===== src/rtl/rv_int_pkg.sv =====
// Shared definitions for the RV integer register-immediate execute path:
// funct3 encodings, execute-unit state encoding and default datapath width.
package rv_int_pkg;

  localparam int XLEN_DEFAULT = 32;

  localparam logic [2:0] F3_ADD     = 3'b000;
  localparam logic [2:0] F3_SLL     = 3'b001;
  localparam logic [2:0] F3_SLT     = 3'b010;
  localparam logic [2:0] F3_SLTU    = 3'b011;
  localparam logic [2:0] F3_XOR     = 3'b100;
  localparam logic [2:0] F3_SRL_SRA = 3'b101;
  localparam logic [2:0] F3_OR      = 3'b110;
  localparam logic [2:0] F3_AND     = 3'b111;

  typedef enum logic [1:0] {
    ST_IDLE  = 2'd0,
    ST_SHIFT = 2'd1,
    ST_DONE  = 2'd2
  } exec_state_e;

  function automatic logic is_shift_op(input logic [2:0] f3);
    return (f3 == F3_SLL) || (f3 == F3_SRL_SRA);
  endfunction

endpackage


===== src/rtl/shift_stepper.sv =====
// Iterative shifter: moves the operand by up to SHIFT_STEP bits per cycle
// until the latched shift amount is used up.
module shift_stepper #(
  parameter  int XLEN       = 32,
  parameter  int SHIFT_STEP = 1,
  localparam int SW         = $clog2(XLEN)
) (
  input  logic            clk,
  input  logic            rst,
  input  logic            load,
  input  logic            dir,
  input  logic            arith,
  input  logic [XLEN-1:0] operand,
  input  logic [SW-1:0]   shamt,
  output logic [XLEN-1:0] result,
  output logic            done
);

  // A step wider than the largest possible shamt is clipped so it fits SW bits.
  localparam logic [SW-1:0] STEP_C = (SHIFT_STEP >= XLEN) ? SW'(XLEN - 1) : SW'(SHIFT_STEP);

  logic [XLEN-1:0] val_q, val_d;
  logic [SW-1:0]   rem_q, rem_d;
  logic            dir_q, dir_d;
  logic            arith_q, arith_d;
  logic [SW-1:0]   step_s;
  logic [SW-1:0]   rem_next_s;
  logic [XLEN-1:0] val_shift_s;

  // One shift step plus the next-state selection for load / advance / hold.
  always_comb begin
    if (32'(rem_q) < 32'(SHIFT_STEP)) begin
      step_s = rem_q;
    end else begin
      step_s = STEP_C;
    end

    if (!dir_q) begin
      val_shift_s = val_q << step_s;
    end else if (arith_q) begin
      val_shift_s = XLEN'($signed(val_q) >>> step_s);
    end else begin
      val_shift_s = val_q >> step_s;
    end

    rem_next_s = rem_q - step_s;
    result     = val_shift_s;
    done       = (rem_q != {SW{1'b0}}) && (rem_next_s == {SW{1'b0}});

    val_d   = val_q;
    rem_d   = rem_q;
    dir_d   = dir_q;
    arith_d = arith_q;
    if (load) begin
      val_d   = operand;
      rem_d   = shamt;
      dir_d   = dir;
      arith_d = arith;
    end else if (rem_q != {SW{1'b0}}) begin
      val_d = val_shift_s;
      rem_d = rem_next_s;
    end else begin
      val_d = val_q;
      rem_d = rem_q;
    end
  end

  // Shifter state registers.
  always_ff @(posedge clk) begin
    if (rst) begin
      val_q   <= {XLEN{1'b0}};
      rem_q   <= {SW{1'b0}};
      dir_q   <= 1'b0;
      arith_q <= 1'b0;
    end else begin
      val_q   <= val_d;
      rem_q   <= rem_d;
      dir_q   <= dir_d;
      arith_q <= arith_d;
    end
  end

endmodule


===== src/rtl/int_imm_exec_unit.sv =====
// Multi-cycle execute unit for RV register-immediate integer ops with
// valid/ready handshakes on both sides and an iterative shifter.
module int_imm_exec_unit
  import rv_int_pkg::*;
#(
  parameter  int XLEN       = XLEN_DEFAULT,
  parameter  int IMM_W      = 12,
  parameter  int SHIFT_STEP = 1,
  localparam int SW         = $clog2(XLEN)
) (
  input  logic             clk,
  input  logic             rst,
  input  logic             in_valid,
  output logic             in_ready,
  input  logic [2:0]       funct3,
  input  logic [IMM_W-1:0] imm,
  input  logic [XLEN-1:0]  rs1,
  output logic             out_valid,
  input  logic             out_ready,
  output logic [XLEN-1:0]  rd_data,
  output logic             busy
);

  exec_state_e     state_q, state_d;
  logic [XLEN-1:0] rd_data_q, rd_data_d;
  logic            out_valid_q, out_valid_d;
  logic            busy_q, busy_d;

  logic [XLEN-1:0] simm_s;
  logic [SW-1:0]   shamt_s;
  logic [XLEN-1:0] alu_res_s;
  logic            accept_s;
  logic            load_s;
  logic            shift_dir_s;
  logic [XLEN-1:0] shift_res_s;
  logic            shift_done_s;

  assign simm_s      = {{(XLEN - IMM_W){imm[IMM_W-1]}}, imm};
  assign shamt_s     = imm[SW-1:0];
  assign shift_dir_s = (funct3 == F3_SRL_SRA);
  assign in_ready    = (state_q == ST_IDLE) || ((state_q == ST_DONE) && out_ready);
  assign accept_s    = in_valid && in_ready;
  assign out_valid   = out_valid_q;
  assign rd_data     = rd_data_q;
  assign busy        = busy_q;

  // Single-cycle results; a zero-distance shift simply passes rs1 through.
  always_comb begin
    alu_res_s = rs1;
    case (funct3)
      F3_ADD:     alu_res_s = rs1 + simm_s;
      F3_SLT:     alu_res_s = {{(XLEN - 1){1'b0}}, ($signed(rs1) < $signed(simm_s))};
      F3_SLTU:    alu_res_s = {{(XLEN - 1){1'b0}}, (rs1 < simm_s)};
      F3_XOR:     alu_res_s = rs1 ^ simm_s;
      F3_OR:      alu_res_s = rs1 | simm_s;
      F3_AND:     alu_res_s = rs1 & simm_s;
      F3_SLL:     alu_res_s = rs1;
      F3_SRL_SRA: alu_res_s = rs1;
      default:    alu_res_s = rs1;
    endcase
  end

  shift_stepper #(
    .XLEN       (XLEN),
    .SHIFT_STEP (SHIFT_STEP)
  ) u_shift_stepper (
    .clk     (clk),
    .rst     (rst),
    .load    (load_s),
    .dir     (shift_dir_s),
    .arith   (imm[10]),
    .operand (rs1),
    .shamt   (shamt_s),
    .result  (shift_res_s),
    .done    (shift_done_s)
  );

  // Next-state logic; retiring in DONE and accepting a new op can share a cycle.
  always_comb begin
    state_d     = state_q;
    rd_data_d   = rd_data_q;
    out_valid_d = out_valid_q;
    busy_d      = busy_q;
    load_s      = 1'b0;
    case (state_q)
      ST_IDLE, ST_DONE: begin
        if ((state_q == ST_DONE) && out_ready) begin
          state_d     = ST_IDLE;
          out_valid_d = 1'b0;
        end else begin
          state_d     = state_q;
        end
        if (accept_s) begin
          if (is_shift_op(funct3) && (shamt_s != {SW{1'b0}})) begin
            load_s      = 1'b1;
            state_d     = ST_SHIFT;
            busy_d      = 1'b1;
            out_valid_d = 1'b0;
          end else begin
            rd_data_d   = alu_res_s;
            state_d     = ST_DONE;
            out_valid_d = 1'b1;
          end
        end else begin
          load_s = 1'b0;
        end
      end
      ST_SHIFT: begin
        if (shift_done_s) begin
          rd_data_d   = shift_res_s;
          state_d     = ST_DONE;
          out_valid_d = 1'b1;
          busy_d      = 1'b0;
        end else begin
          state_d     = ST_SHIFT;
        end
      end
      default: begin
        state_d     = ST_IDLE;
        out_valid_d = 1'b0;
        busy_d      = 1'b0;
      end
    endcase
  end

  // Control and output registers.
  always_ff @(posedge clk) begin
    if (rst) begin
      state_q     <= ST_IDLE;
      rd_data_q   <= {XLEN{1'b0}};
      out_valid_q <= 1'b0;
      busy_q      <= 1'b0;
    end else begin
      state_q     <= state_d;
      rd_data_q   <= rd_data_d;
      out_valid_q <= out_valid_d;
      busy_q      <= busy_d;
    end
  end

endmodule

===== config.mk =====
export PLATFORM = ihp-sg13g2
export DESIGN_NAME = int_imm_exec_unit
export DESIGN_NICKNAME = d
export VERILOG_FILES = /design/src/rtl/rv_int_pkg.sv /design/src/rtl/shift_stepper.sv /design/src/rtl/int_imm_exec_unit.sv
export SDC_FILE = /design/constraint.sdc
export NUM_CORES = 1
export LEC_CHECK = 0
export BUFFER_PORTS_ARGS = -buffer_cell sg13g2_buf_4
export CAP_MARGIN = 20
export CORE_MARGIN = 25
export CORE_UTILIZATION = 40
export CTS_CLUSTER_SIZE = 6
export DETAILED_ROUTE_END_ITERATION = 12
export HOLD_SLACK_MARGIN = 0.06
export PLACE_DENSITY = 0.65
export SYNTH_ARGS = -nofsm -noshare
export SYNTH_HDL_FRONTEND = slang
export SYNTH_SLANG_ARGS = --single-unit

===== constraint.sdc =====
create_clock -name clk -period 4.8 [get_ports clk]
set_clock_uncertainty 0.15 [all_clocks]
set_input_delay 0.24 -clock clk [delete_from_list [all_inputs] [get_ports clk]]
set_output_delay 0.24 -clock clk [all_outputs]
set_load 0.005 [all_outputs]

* After elaboration in Yosys (flattened, before gate mapping)
Cells that the tools add are included.
** Storage, ports and cells
- Output and inout port bits :: 35
- Register bits :: 75
** Operators by class
- $lt $le $gt $ge :: 3
- Equal/unequal tests :: 14
- Add/subtract/negate cells :: 2
- Shift operators :: 3
- Bitwise operators :: 3
- Reductions and logical operators :: 18
- Mux-type cells :: 29
** Operators with widths (count)
- $mux W32 :: 7
- $pmux W32 S7 :: 1
- $pmux W32 S2 :: 1
- $add A32 B32 Y32 :: 1
- $and A32 B32 Y32 :: 1
- $lt A32 B12 Y1 :: 1
- $lt A32 B32 Y1 :: 1
- $or A32 B32 Y32 :: 1
- $shl A32 B5 Y32 :: 1
- $shr A32 B5 Y32 :: 1
- $sshr A32 B5 Y32 :: 1
- $xor A32 B32 Y32 :: 1
- $mux W5 :: 3
- $eq A3 B3 Y1 const B :: 4
- $mux W1 :: 10
- $reduce_bool A5 Y1 :: 2
- $mux W2 :: 4
- $ne A2 B2 Y1 const B :: 4
- $eq A3 B2 Y1 const B :: 2
- $logic_not A5 Y1 :: 1
- $lt A5 B1 Y1 const B :: 1
- $sub A5 B5 Y5 :: 1
- $logic_and A1 B1 Y1 :: 4
- $pmux W1 S2 :: 2
- 13 further kinds :: 16

* Longest topological paths before layout
Gate-level depths: netlist of the first run.
- Depth after elaboration :: 7
- Mapped depth :: 13

* Hierarchy
Synthesis of the first run repeated with hierarchy kept, for this count alone.
** Unflattened totals
- Cells, all modules :: 1279
- Area total of the unflattened synthesis :: 15334.6 um^2
** Modules (own cells, without submodules)
- int_imm_exec_unit :: times used 1, cells each 905, area each 10145.4 um^2, seq. area each 1763.6 um^2
- shift_stepper :: times used 1, cells each 374, area each 5189.2 um^2, seq. area each 1910.6 um^2

* Worst setup path before layout of the first run
No wires, ideal clock.
- Path type :: input to register
- Start :: input port rs1[0]
- End :: register rd_data_q[30], in the netlist rd_data[30]
- Data arrival time :: 1.547 ns
- Library setup time :: 0.123 ns
- Stages :: 12
- Path slack :: 2.980 ns
- Cells stage by stage :: buf_8 and3_2 a21oi_2 a221oi_1 o21ai_1 buf_4 a21o_2 buf_8 a21oi_2 mux2_1 a221oi_1 o21ai_1
** Between the ends
- Longest elaborated chain between the ends :: 5
** RTL lines
- from (decl) :: RTL line int_imm_exec_unit.sv:17 : input logic [XLEN-1:0] rs1,
- $add A32 B32 Y32 :: RTL line int_imm_exec_unit.sv:51 : F3_ADD: alu_res_s = rs1 + simm_s;
- $pmux W32 S7 :: RTL line int_imm_exec_unit.sv:50 : case (funct3)
- $mux W32 :: RTL line int_imm_exec_unit.sv:94 : if (is_shift_op(funct3) && (shamt_s != {SW{1'b0}})) begin
- $mux W32 :: RTL line int_imm_exec_unit.sv:93 : if (accept_s) begin
- $pmux W32 S2 :: RTL line int_imm_exec_unit.sv:85 : case (state_q)
- to (signal assigned) :: RTL line int_imm_exec_unit.sv:130 : rd_data_q <= {XLEN{1'b0}};
- to (signal assigned) :: RTL line int_imm_exec_unit.sv:135 : rd_data_q <= rd_data_d;
- to (decl) :: RTL line int_imm_exec_unit.sv:25 : logic [XLEN-1:0] rd_data_q, rd_data_d;
No other way between the ends. The select of a mux whose other input is x is not followed.
A chain may end at the register's enable or synchronous reset.

* Worst setup path after layout of the first run
- Start :: input port imm[0]
- End :: register rd_data_q[0], in the netlist rd_data[0]
** Between the ends
- Longest elaborated chain between the ends :: 5
** RTL lines
- from (decl) :: RTL line int_imm_exec_unit.sv:16 : input logic [IMM_W-1:0] imm,
- $add A32 B32 Y32 (tied with other cells) :: RTL line int_imm_exec_unit.sv:51
- $pmux W32 S7 :: RTL line int_imm_exec_unit.sv:50
- $mux W32 :: RTL line int_imm_exec_unit.sv:94
- $mux W32 :: RTL line int_imm_exec_unit.sv:93
- $pmux W32 S2 :: RTL line int_imm_exec_unit.sv:85
Parallel ways exist; a longest one is shown, timed or not. The select of a mux whose other input is x is not followed.

==> results of run 1 <==
[layer usage]
metal	GRT usage (%)	vias up
Metal2	20.38	3970
Metal1	-	4388
Metal5	0	-
Metal3	15.89	255
Metal4	0	4
[path summary, 6_finish.rpt]
path | endpoint
worst min register to register | rd_data[30]
worst min-delay path | rd_data[28]
worst max register to register | rd_data[29]
worst max-delay path | rd_data[0]
[cells in the final DEF, fill, tap and decap left out, types with 5 or more instances in the layout]
master | Yosys | layout
inv_1 | 29 | 34
or4_1 | 7 | 7
buf_16 | 0 | 16
nor2_1 | 85 | 85
dlygate4sd3_1 | 0 | 14
dfrbpq_1 | 75 | 75
a21oi_2 | 5 | 5
and2_1 | 20 | 20
xor2_1 | 5 | 5
and3_1 | 10 | 10
or3_1 | 6 | 6
nand2b_1 | 29 | 29
a21oi_1 | 131 | 131
nor3_1 | 45 | 45
nor4_1 | 17 | 17
nand3b_1 | 7 | 7
tiehi | 1 | 75
nand4_1 | 10 | 10
xnor2_1 | 7 | 7
or2_1 | 24 | 24
nor2b_1 | 57 | 57
mux2_1 | 15 | 15
a21o_1 | 23 | 23
o21ai_1 | 143 | 143
buf_1 | 88 | 120
a22oi_1 | 25 | 25
nand2_1 | 173 | 173
a221oi_1 | 36 | 36
nand3_1 | 28 | 28
buf_4 | 11 | 85
[power groups by stage]
stage | combinational [mW] | sequential, mW | clock, mW
after floorplan | 0.369 | 0.958 | 0
after global placement | 0.514 | 0.969 | 0
after detailed placement | 0.518 | 0.969 | 0
after CTS | 0.527 | 0.962 | 0.722
after global routing | 0.593 | 0.967 | 0.748
final | 0.533 | 0.962 | 0.713
[state kept, by name, summed over array words and instances, names as in the netlist]
name                     count
u_shift_stepper.rem_q        5
out_valid                    1
u_shift_stepper.dir_q        1
busy                         1
rd_data                     32
u_shift_stepper.arith_q      1
state_q                      2
u_shift_stepper.val_q       32
[worst min-delay path: cells and delay by family]
kind / cells / cell delay (ns)
buf+inv: 2 / 0.22
compound gates: 1 / 0.05
[layout make-up]
cell class / count / area (um^2)
inverters: 29 / 157.9
tie cells: 75 / 544.3
clock inverters: 5 / 27.22
multi-input cells: 927 / 8773
clock buffers: 17 / 749.3
repair buffers: 219 / 2333
flip-flops and latches: 75 / 3674
fillers: 2118 / 17450
[cell families after synthesis]
kind of cell / synth area share (%)
AOI/OAI and AO/OA: 26.47
and+or+nand+nor: 33.52
xor gates and xnor gates: 1.255
other: 0.05230
buffers and inverters: 10.26
DFF: 26.48
muxes: 1.961
[what timing repair did]
item	4_1_cts	5_1_grt
endpoints found under the hold margin	15	0
hold buffers	14	0
resized for setup	0	0
==> metrics.md, run 1 <==
| Metric | Value |
|---|---|
| Setup crit start | `imm[0]` |
| CTS root buf | `buf_8` |
| Share of cells above drive strength 1 | `~9%` |
| Final worst slack | `between 2 and 2.5 ns` |
| Area growth, synth to finish | `17.15%` |
| Top delay family on crit path | `compound AO/OA/AOI/OAI gates` |
| Initial antenna violation count | `0` |
| H-tree levels | `4` |
| N_diodes | `0` |
| Synth cell count leaders | `173 x nand2_1, 143 x o21ai_1, 131 x a21oi_1, 88 x buf_1, 85 x nor2_1` |
| Area leader, netlist | `dfrbpq_1` |
| Clk slew on worst S/H paths | `about 0.03 ns` |
| Startpoint types | `primary input` |
| First-pass GRT wire length | `57.56 mm` |
| Combinational cell fraction of total power | `24.2%` |
| TNS Setup | `0 ns` |
| CTS Sinks | `75` |
| Clock buffer depth | `2` |
| Worst slew pin tran | `0.4304 ns` |
| Metal4 wire len | `approximately 1.5 mm` |
| Clock Latency Late Sink | `0.29 ns` |
| Sequential fraction of the synthesis area | `26.48%` |
| Pins over their fanout limit | `1` |
| Starting Density | `41.18%` |
| Taps Inserted | `0` |
| Vias in the first global route | `around 8,700` |
| Placed insts | `about 1,300` |
| Post-synthesis register bit count | `75` |
| Hold WS | `approximately 0.11 ns` |
| Pwr dens | `135.8 nW/um^2` |
| Post-DP HPWL | `about 31 mm` |
| Max_slew headroom | `between 80% and 90%` |
| Gate Count Post-Synth | `1,165` |
| Nets | `between 1,000 and 1,500` |
| Cell depth of the worst setup path | `12` |
| Synth top area share | `26.48%` |
| Most common cell in the netlist | `nand2_1` |
| Hold_sp | `rst` |
| Sw Pwr | `approximately 0.57 mW` |
| GRT Total Usage | `8.972%` |
| Status | `finished with violations` |
| Largest net degree at the start of global routing | `17` |
| Synthesized area per cell | `11.91 um^2` |
| Non-filler cells, final | `approximately 1,300` |
| Max-slew violation count | `0` |
| Worst path bufs/invs | `3` |
| Peak supply drop | `around 3600 uV` |
| Port Buffer Count | `between 80 and 90` |
| Post-route DRC | `0` |
| Failing checks | `max-fanout violations` |
| Max FO, Critical Path | `8` |
| Gr ovfl total | `0` |
| Internal power | `between 1.5 and 2 mW` |
| CP required | `4.82 ns` |
| Period utilisation layout | `approximately half` |
| Via/cell ratio | `6.397` |
| Metal3 layer wire length in the routed design | `roughly 18 mm` |
| Via count | `8,617` |
| Critical path's largest stage delay | `about 0.37 ns` |
| Final Hold Vio Count | `0` |
| Total die area | `between 50,000 and 60,000 um^2` |
| Iter 0 DRT Violations | `just over 500` |
| Worst EP arrival | `~2.5 ns` |
| DP Worst Slack | `2.365 ns` |
| Wirelength per Cell | `about 28 um` |
| Min cycle time layout | `around 2.4 ns` |
| Synth top area cells | `dfrbpq_1 26%, o21ai_1 9.3%, nand2_1 9.0%, a21oi_1 8.6%, buf_1 4.6%` |
| Pwr Total | `approximately 2.2 mW` |
| Worst R2R Start | `u_shift_stepper.rem_q[2]` |
| CTS tree | `built` |
| Pleak | `approximately 1200 nW` |
| TritonCTS Buffers | `17` |
| CP dominant cell by count | `o21ai_1` |
| Core ar. | `approximately 34,000 um^2` |
| Worst Reg-to-Reg Cells | `11` |
| CP max stage cell | `a22oi_1` |
| GPL Wtd Cong | `0.5002` |
| Routed wire length | `37.46 mm` |
| Achievable frequency | `about 0.4 GHz` |
| Setup violators final | `0` |
| Sequential share of power | `between 40% and 50%` |
| Unrepaired setup endpoints after global routing | `no` |
| Setup CP Type | `primary input to register` |
| Post-Layout Inst Area | `~16,000 um^2` |
| DIE HEIGHT | `~240 um` |
| DRT antenna net count | `0` |
| I/O pins | `86` |
| Synthesized area | `between 10,000 and 15,000 um^2` |
| Yosys warns | `1` |
| DR top layer | `Metal5` |
| Count of different cell masters after synthesis | `39` |
| Final core utilization | `48.24%` |
| HP Class | `primary input to register` |
| Worst Setup End Kind | `register` |
| Placed Instance Area | `roughly 15,000 um^2` |
| Max-Cap Viols | `0` |
| Clk pwr share | `approximately a third` |
| Metal2 Routed Length | `roughly 17 mm` |
| Die W | `236.3 um` |
| Worst Hold Depth | `3` |
| Postcts setup bufs | `0` |
| FF-to-FF setup slack | `approximately 2.5 ns` |
| Main synth FF type | `dfrbpq_1` |
| CP cell instances | `dlygate4sd3_1, buf_4, or4_1, o21ai_1, a22oi_1, buf_1, nor2_2, o21ai_1, nor3_1, o21ai_1, or4_1, nand3_1` |
| # rows | `48` |
| Sw frac | `25.87%` |
| Drt first pass iters | `5` |
(Power assumes the default switching activity.)
==> run 2, diff against run 1 <==
--- a/config.mk
+++ b/config.mk
@@ -5,6 +5,7 @@
 export SDC_FILE = /design/constraint.sdc
 export NUM_CORES = 1
 export LEC_CHECK = 0
+export ABC_AREA = 1
 export BUFFER_PORTS_ARGS = -buffer_cell sg13g2_buf_4
 export CAP_MARGIN = 20
 export CORE_MARGIN = 25
@@ -12,7 +13,7 @@
 export CTS_CLUSTER_SIZE = 6
 export DETAILED_ROUTE_END_ITERATION = 12
 export HOLD_SLACK_MARGIN = 0.06
-export PLACE_DENSITY = 0.65
+export PLACE_DENSITY = 0.66
 export SYNTH_ARGS = -nofsm -noshare
 export SYNTH_HDL_FRONTEND = slang
 export SYNTH_SLANG_ARGS = --single-unit
==> constraint.sdc (replaced) <==
create_clock -name clk -period 2.4 [get_ports clk]
set_clock_uncertainty 0.15 [all_clocks]
set_input_delay 0.12 -clock clk [delete_from_list [all_inputs] [get_ports clk]]
set_output_delay 0.12 -clock clk [all_outputs]
set_load 0.005 [all_outputs]
==> run 2 against run 1 <==
Compared with the run above:
- setup slack worse by 2.2 ns
- wire length is 15% lower
- non-clock buffer count is 8 higher
- global-route usage is 0.69 points lower
- the flow still finishes with violations (max-fanout violations)
==> metrics.md, run 2 <==
| Metric | Value |
|---|---|
| Status | `finished with violations` |
| Failing checks | `max-fanout violations` |
| R2r endpoint | `u_shift_stepper.arith_q` |
| Startpoint types | `primary input` |
| N_diodes | `0` |
| Pwr dens | `~340 nW/um^2` |
| Fill cell count | `~1,900` |
| Simple-Gate Fraction of Synth Area | `a little under a third` |
| Period utilisation layout | `94.14%` |
| Final core utilization | `52.00%` |
| Worst path bufs/invs | `3` |
| Metal4 wire len | `1.194 mm` |
| Worst Setup End Kind | `register` |
| GRT Total Usage | `around 8.3%` |
| Synth top area share | `about 29%` |
| Routed wire length | `approximately 32 mm` |
| Min-Delay Endpoint | `rd_data[6]` |
| Initial antenna violation count | `0` |
| Min cycle time layout | `~2.3 ns` |
| Post-route DRC | `0` |
| Hold WS | `~0.067 ns` |
| CP max stage cell | `dlygate4sd3_1` |
| Taps Inserted | `0` |
| Sequential fraction of the synthesis area | `29.30%` |
| Wirelength per Cell | `23.34 um` |
| Top delay family on crit path | `simple AND/OR/NAND/NOR gates` |
| Clock Latency Late Sink | `approximately 0.3 ns` |
| Most common cell after layout, fill and taps aside | `nand2_1` |
| Pins over their fanout limit | `1` |
| Drt first pass iters | `4` |
| Max_slew headroom | `between 80% and 90%` |
| Global-route Metal3 utilization | `~14%` |
| Post-synthesis mux area share | `less than 1%` |
| Synth cell count leaders | `175 x nand2_1, 156 x a21oi_1, 147 x inv_1, 125 x o21ai_1, 113 x nor2_1` |
| Vias in the first global route | `around 8,000` |
| Via count | `7,718` |
| CP dominant cell by count | `nand2_2` |
| Max-Cap Viols | `0` |
| Area growth, synth to finish | `27.03%` |
| Worst slew pin tran | `0.3176 ns` |
| DRT antenna net count | `0` |
| Main synth FF type | `dfrbpq_1` |
| Total die area | `51,550 um^2` |
| Starting Density | `40.94%` |
| Setup CP Type | `primary input to register` |
| Largest net degree at the start of global routing | `17` |
| TritonCTS Buffers | `17` |
| Metal3 layer wire length in the routed design | `14.69 mm` |
| Area leader, netlist | `dfrbpq_1` |
| Via/cell ratio | `about 5.6` |
| Worst R2R Start | `state_q[0]` |
| Share of cells above drive strength 1 | `11.97%` |
| Most common cell in the netlist | `nand2_1` |
| Max FO, Critical Path | `4` |
| Layer with the highest usage | `Metal2` |
| Final Hold Vio Count | `0` |
| CTS root buf | `buf_8` |
| Max-slew violation count | `0` |
| Commonest non-fill, non-tap cells in the layout | `173 x nand2_1, 155 x a21oi_1, 148 x inv_1` |
| Synthesized area | `12,540 um^2` |
| Clk slew on worst S/H paths | `0.03 ns` |
| H-tree levels | `4` |
| FF-to-FF setup slack | `between 0.15 and 0.2 ns` |
| Port Buffer Count | `85` |
| # rows | `46` |
| Worst EP arrival | `2.28 ns` |
| Complex-gate fraction of the synthesized area | `23.80%` |
| Gate Count Post-Synth | `around 1,100` |
| DP Worst Slack | `0.04919 ns` |
| Placed insts | `between 1,000 and 1,500` |
| Nets | `1,418` |
| CTS tree | `built` |
| Yosys warns | `1` |
| Largest family of logic cells by synthesized area | `simple AND/OR/NAND/NOR gates` |
| Achievable frequency | `0.4426 GHz` |
| XOR/XNOR Fraction of Synth Area | `4.168%` |
| Clock buffer depth | `2` |
| Final worst slack | `about 0.14 ns` |
| Synth top area cells | `dfrbpq_1 29%, a21oi_1 11%, nand2_1 10%, o21ai_1 9.0%, nor2_1 6.5%` |
| CP required | `2.42 ns` |
| HP Class | `primary input to register` |
| Pwr Total | `between 5 and 6 mW` |
| Count of different cell masters after synthesis | `30` |
| Metal2 Routed Length | `~16 mm` |
| Worst Hold Depth | `5` |
| Non-filler cells, final | `1,370` |
| Peak supply drop | `25,120 uV` |
| Synthesized area per cell | `11.12 um^2` |
| Hold_sp | `imm[6]` |
| Worst Reg-to-Reg Cells | `13` |
| Post-synthesis register bit count | `75` |
| GRT Metal2 Usage | `about a fifth` |
| Setup violators final | `0` |
| GPL Wtd Cong | `approximately 0.51` |
| CTS Sinks | `75` |
| Pleak | `992.7 nW` |
| Post-DP HPWL | `26.46 mm` |
| DIE HEIGHT | `roughly 230 um` |
| I/O pins | `86` |
| Critical path's largest stage delay | `0.35 ns` |
| Core ar. | `slightly above 30,000 um^2` |
| Metal4 Track Usage GR | `less than 1%` |
| Die W | `227.1 um` |
| Gr ovfl total | `0` |
| Iter 0 DRT Violations | `436` |
| First-pass GRT wire length | `approximately 50 mm` |
run 2: routing by layer:
metal / share of wire, % / up-vias
Metal1: - / 4139
Metal2: 50 / 3398
Metal3: 46 / 181
Metal4: 3.7 / 0
Metal5: 0 / -
run 2: per-stage QoR:
step,setup TNS (ns),instance area (um^2)
after CTS,0,15850
after detailed placement,0,14280
after global routing,-0.03590,15930
final,0,15930
after global placement,0,14280
after floorplan,0,13080
run 2: power breakdown:
part           internal (mW)  switching (mW)  total, mW
registers               2.05          0.0884       2.14
clock network           1.00           0.427       1.43
logic                  0.688            1.14       1.83
run 2: layout make-up:
cell class                      count  area (um^2)  share of cell area, %
Clock inverter                      5        27.22                 0.1709
Sequential cell                    75         3674                  23.07
Tie cell                           75        544.3                  3.417
Timing Repair Buffer              227         2709                  17.01
Inverter                          147        811.0                  5.092
Clock buffer                       17        749.3                  4.704
Multi-Input combinational cell    824         7414                  46.54
run 2: kinds of logic after synthesis:
logic type / after synthesis
buffers and inverters: 228
flip-flops: 75
AO/OA/AOI/OAI: 317
AND/OR/NAND/NOR: 470
XOR/XNOR: 36
other: 1
multiplexers: 1
run 2: how the worst max path moves through the flow:
stage,depth (start not counted),slack [ns],endpoint,from
after global placement,30,0.11,rd_data[30],imm[1]
final,27,0.14,rd_data[31],imm[3]
after CTS,32,0.02,rd_data[30],imm[0]
after detailed placement,30,0.05,rd_data[30],imm[1]
after floorplan,30,0.38,rd_data[28],imm[1]
after global routing,27,-0.02,rd_data[31],imm[3]
run 2: worst register-to-register path, stage delays in order (launching register included):
cell	delay, ns
dfrbpq_1	0.22
inv_1	0.06
nor2_1	0.12
buf_1	0.20
o21ai_1	0.13
nor2b_1	0.10
o21ai_1	0.06
nor2_1	0.07
buf_1	0.14
buf_2	0.15
buf_1	0.15
o21ai_1	0.12
a21oi_1	0.05
dlygate4sd3_1	0.39
run 2: what timing repair did:
| action | CTS | global route |
|---|---|---|
| hold buffers | 48 | 0 |
| endpoints found under the hold margin | 56 | 0 |
| setup buffers | 0 | 8 |
| endpoints found under the setup margin | 0 | 17 |
| resized for setup | 0 | 18 |
==> run 3, diff against run 2 <==
--- a/config.mk
+++ b/config.mk
@@ -5,7 +5,6 @@
 export SDC_FILE = /design/constraint.sdc
 export NUM_CORES = 1
 export LEC_CHECK = 0
-export ABC_AREA = 1
 export BUFFER_PORTS_ARGS = -buffer_cell sg13g2_buf_4
 export CAP_MARGIN = 20
 export CORE_MARGIN = 25
@@ -13,7 +12,7 @@
 export CTS_CLUSTER_SIZE = 6
 export DETAILED_ROUTE_END_ITERATION = 12
 export HOLD_SLACK_MARGIN = 0.06
-export PLACE_DENSITY = 0.66
+export PLACE_DENSITY = 0.65
 export SYNTH_ARGS = -nofsm -noshare
 export SYNTH_HDL_FRONTEND = slang
 export SYNTH_SLANG_ARGS = --single-unit
==> run 3 against run 2 <==
Compared with the run above:
- the flow still finishes with violations (max-fanout violations)
- count of clock-buffer cells in the layout unchanged
- clock power about the same
- sequential power down 9.8%
- power down 17%
- global-route usage up 0.88 points
- critical path type unchanged
- largest cell class unchanged
- largest power group unchanged
- highest routed layer is now Metal5
==> metrics.md, run 3 (same netlist as run 1, synthesis figures left out) <==
| Metric | Value |
|---|---|
| Vias in the first global route | `a little under 9,000` |
| Worst slew pin tran | `approximately 0.45 ns` |
| Peak supply drop | `between 5000 and 6000 uV` |
| TritonCTS Buffers | `17` |
| Failing checks | `max-fanout violations` |
| Period utilisation layout | `about 95%` |
| Hold_buf cts | `37` |
| Post-DP HPWL | `about 32 mm` |
| Commonest non-fill, non-tap cells in the layout | `173 x nand2_1, 143 x o21ai_1, 132 x buf_1` |
| Pleak | `1128 nW` |
| Core ar. | `between 30,000 and 40,000 um^2` |
| Pwr dens | `~270 nW/um^2` |
| Unrepaired setup endpoints after global routing | `no` |
| Status | `finished with violations` |
| Setup violators final | `0` |
| Max FO, Critical Path | `8` |
| Taps Inserted | `0` |
| CTS root buf | `buf_8` |
| DIE HEIGHT | `236.3 um` |
| Largest net degree at the start of global routing | `17` |
| Wirelength per Cell | `~28 um` |
| Die W | `236.3 um` |
| Metal4 wire len | `between 1.5 and 2 mm` |
| N_diodes | `0` |
| GRT Total Usage | `~9.2%` |
| Min cycle time layout | `~2.3 ns` |
| Startpoint types | `primary input` |
| Post_cts resized | `0` |
| Via/cell ratio | `6.442` |
| Max-Cap Viols | `0` |
| Clock buffer depth | `2` |
| Nets | `~1,400` |
| Clk slew on worst S/H paths | `about 0.03 ns` |
| CP required | `2.41 ns` |
| Max_slew headroom | `82.07%` |
| Setup CP Type | `primary input to register` |
| Metal3 layer wire length in the routed design | `~19 mm` |
| I/O pins | `86` |
| # rows | `48` |
| Total die area | `55,820 um^2` |
| Pwr Total | `around 4.5 mW` |
| Worst EP arrival | `2.28 ns` |
| Starting Density | `between 40% and 50%` |
| H-tree levels | `4` |
| Metal2 Routed Length | `~18 mm` |
| Port Buffer Count | `85` |
| CTS Sinks | `between 70 and 80` |
| Post-route DRC | `0` |
| Clock Latency Late Sink | `approximately 0.3 ns` |
| Max-slew violation count | `0` |
| HP Class | `primary input to register` |
| Routed wire length | `slightly below 40 mm` |
| Initial antenna violation count | `0` |
| DRT antenna net count | `0` |
| Most common cell after layout, fill and taps aside | `nand2_1` |
| Share of cells above drive strength 1 | `under 10%` |
| Gr ovfl total | `0` |
| Postcts setup bufs | `0` |
| Iter 0 DRT Violations | `760` |
| Area growth, synth to finish | `20.75%` |
| TNS Setup | `0 ns` |
| Worst Setup End Kind | `register` |
| Pins over their fanout limit | `1` |
| GPL Wtd Cong | `0.5154` |
| First-pass GRT wire length | `a little under 60 mm` |
| Via count | `8,929` |
| Drt first pass iters | `5` |
| Achievable frequency | `0.4408 GHz` |
| Final Hold Vio Count | `0` |
| CTS tree | `built` |
## run 3: worst max-delay path, cell delays in order
cell and delay, ns:
dlygate4sd3_1 0.36, buf_4 0.08, buf_1 0.16, or4_1 0.22, o21ai_1 0.23, nand2_2 0.18
o21ai_1 0.19, nor2_2 0.22, a221oi_1 0.27, and3_1 0.17, a221oi_1 0.07
## run 3: metal layers
layer   vias to the layer above  share of wire [%]  GRT usage (%)
Metal2                     4165                 47          21.08
Metal5                        -               0.17              0
Metal4                        8                5.0         0.1259
Metal1                     4460                  -              -
Metal3                      296                 48          15.92
## run 3: report_power, final
group          internal [mW]  switching [mW]
clock                   1.00           0.420
combinational          0.440           0.679
sequential              1.86          0.0682
## run 3: final cells by class
| cell class | count | area, um^2 |
|---|---|---|
| flip-flops and latches | 75 | 3674 |
| fillers | 2129 | 16950 |
| clock inverters | 5 | 27.22 |
| inverters | 29 | 157.9 |
| multi-input cells | 927 | 8773 |
| clock buffers | 17 | 749.3 |
| repair buffers | 258 | 2832 |
| tie cells | 75 | 544.3 |
## run 3: metrics by stage
| step | area [um^2] | std cells | setup WS (ns) | hold slack, ns | util [%] |
|---|---|---|---|---|---|
| 2_1_floorplan | 14420 | 1239 | 0.6999 | 0.07576 | - |
| 3_3_place_gp | 15380 | 1327 | 0.2942 | 0.1281 | 45.62 |
| 3_5_place_dp | 15380 | 1327 | 0.2363 | 0.1331 | 45.62 |
| 4_1_cts | 16760 | 1386 | 0.1862 | 0.06132 | 49.72 |
| 5_1_grt | 16760 | 1386 | 0.01737 | 0.08800 | 49.72 |
| 6_report | 16760 | 1386 | 0.1313 | 0.07606 | 49.72 |
## run 3: final timing paths
kind	startpoint	end	slack [ns]	cells after the start
setup / recovery	imm[4]	rd_data[26]	0.13	11
hold / removal	in_valid	state_q[0]	0.08	7
setup reg to reg	u_shift_stepper.rem_q[2]	rd_data[28]	0.41	11
hold reg to reg	rd_data[27]	rd_data[27]	0.15	2
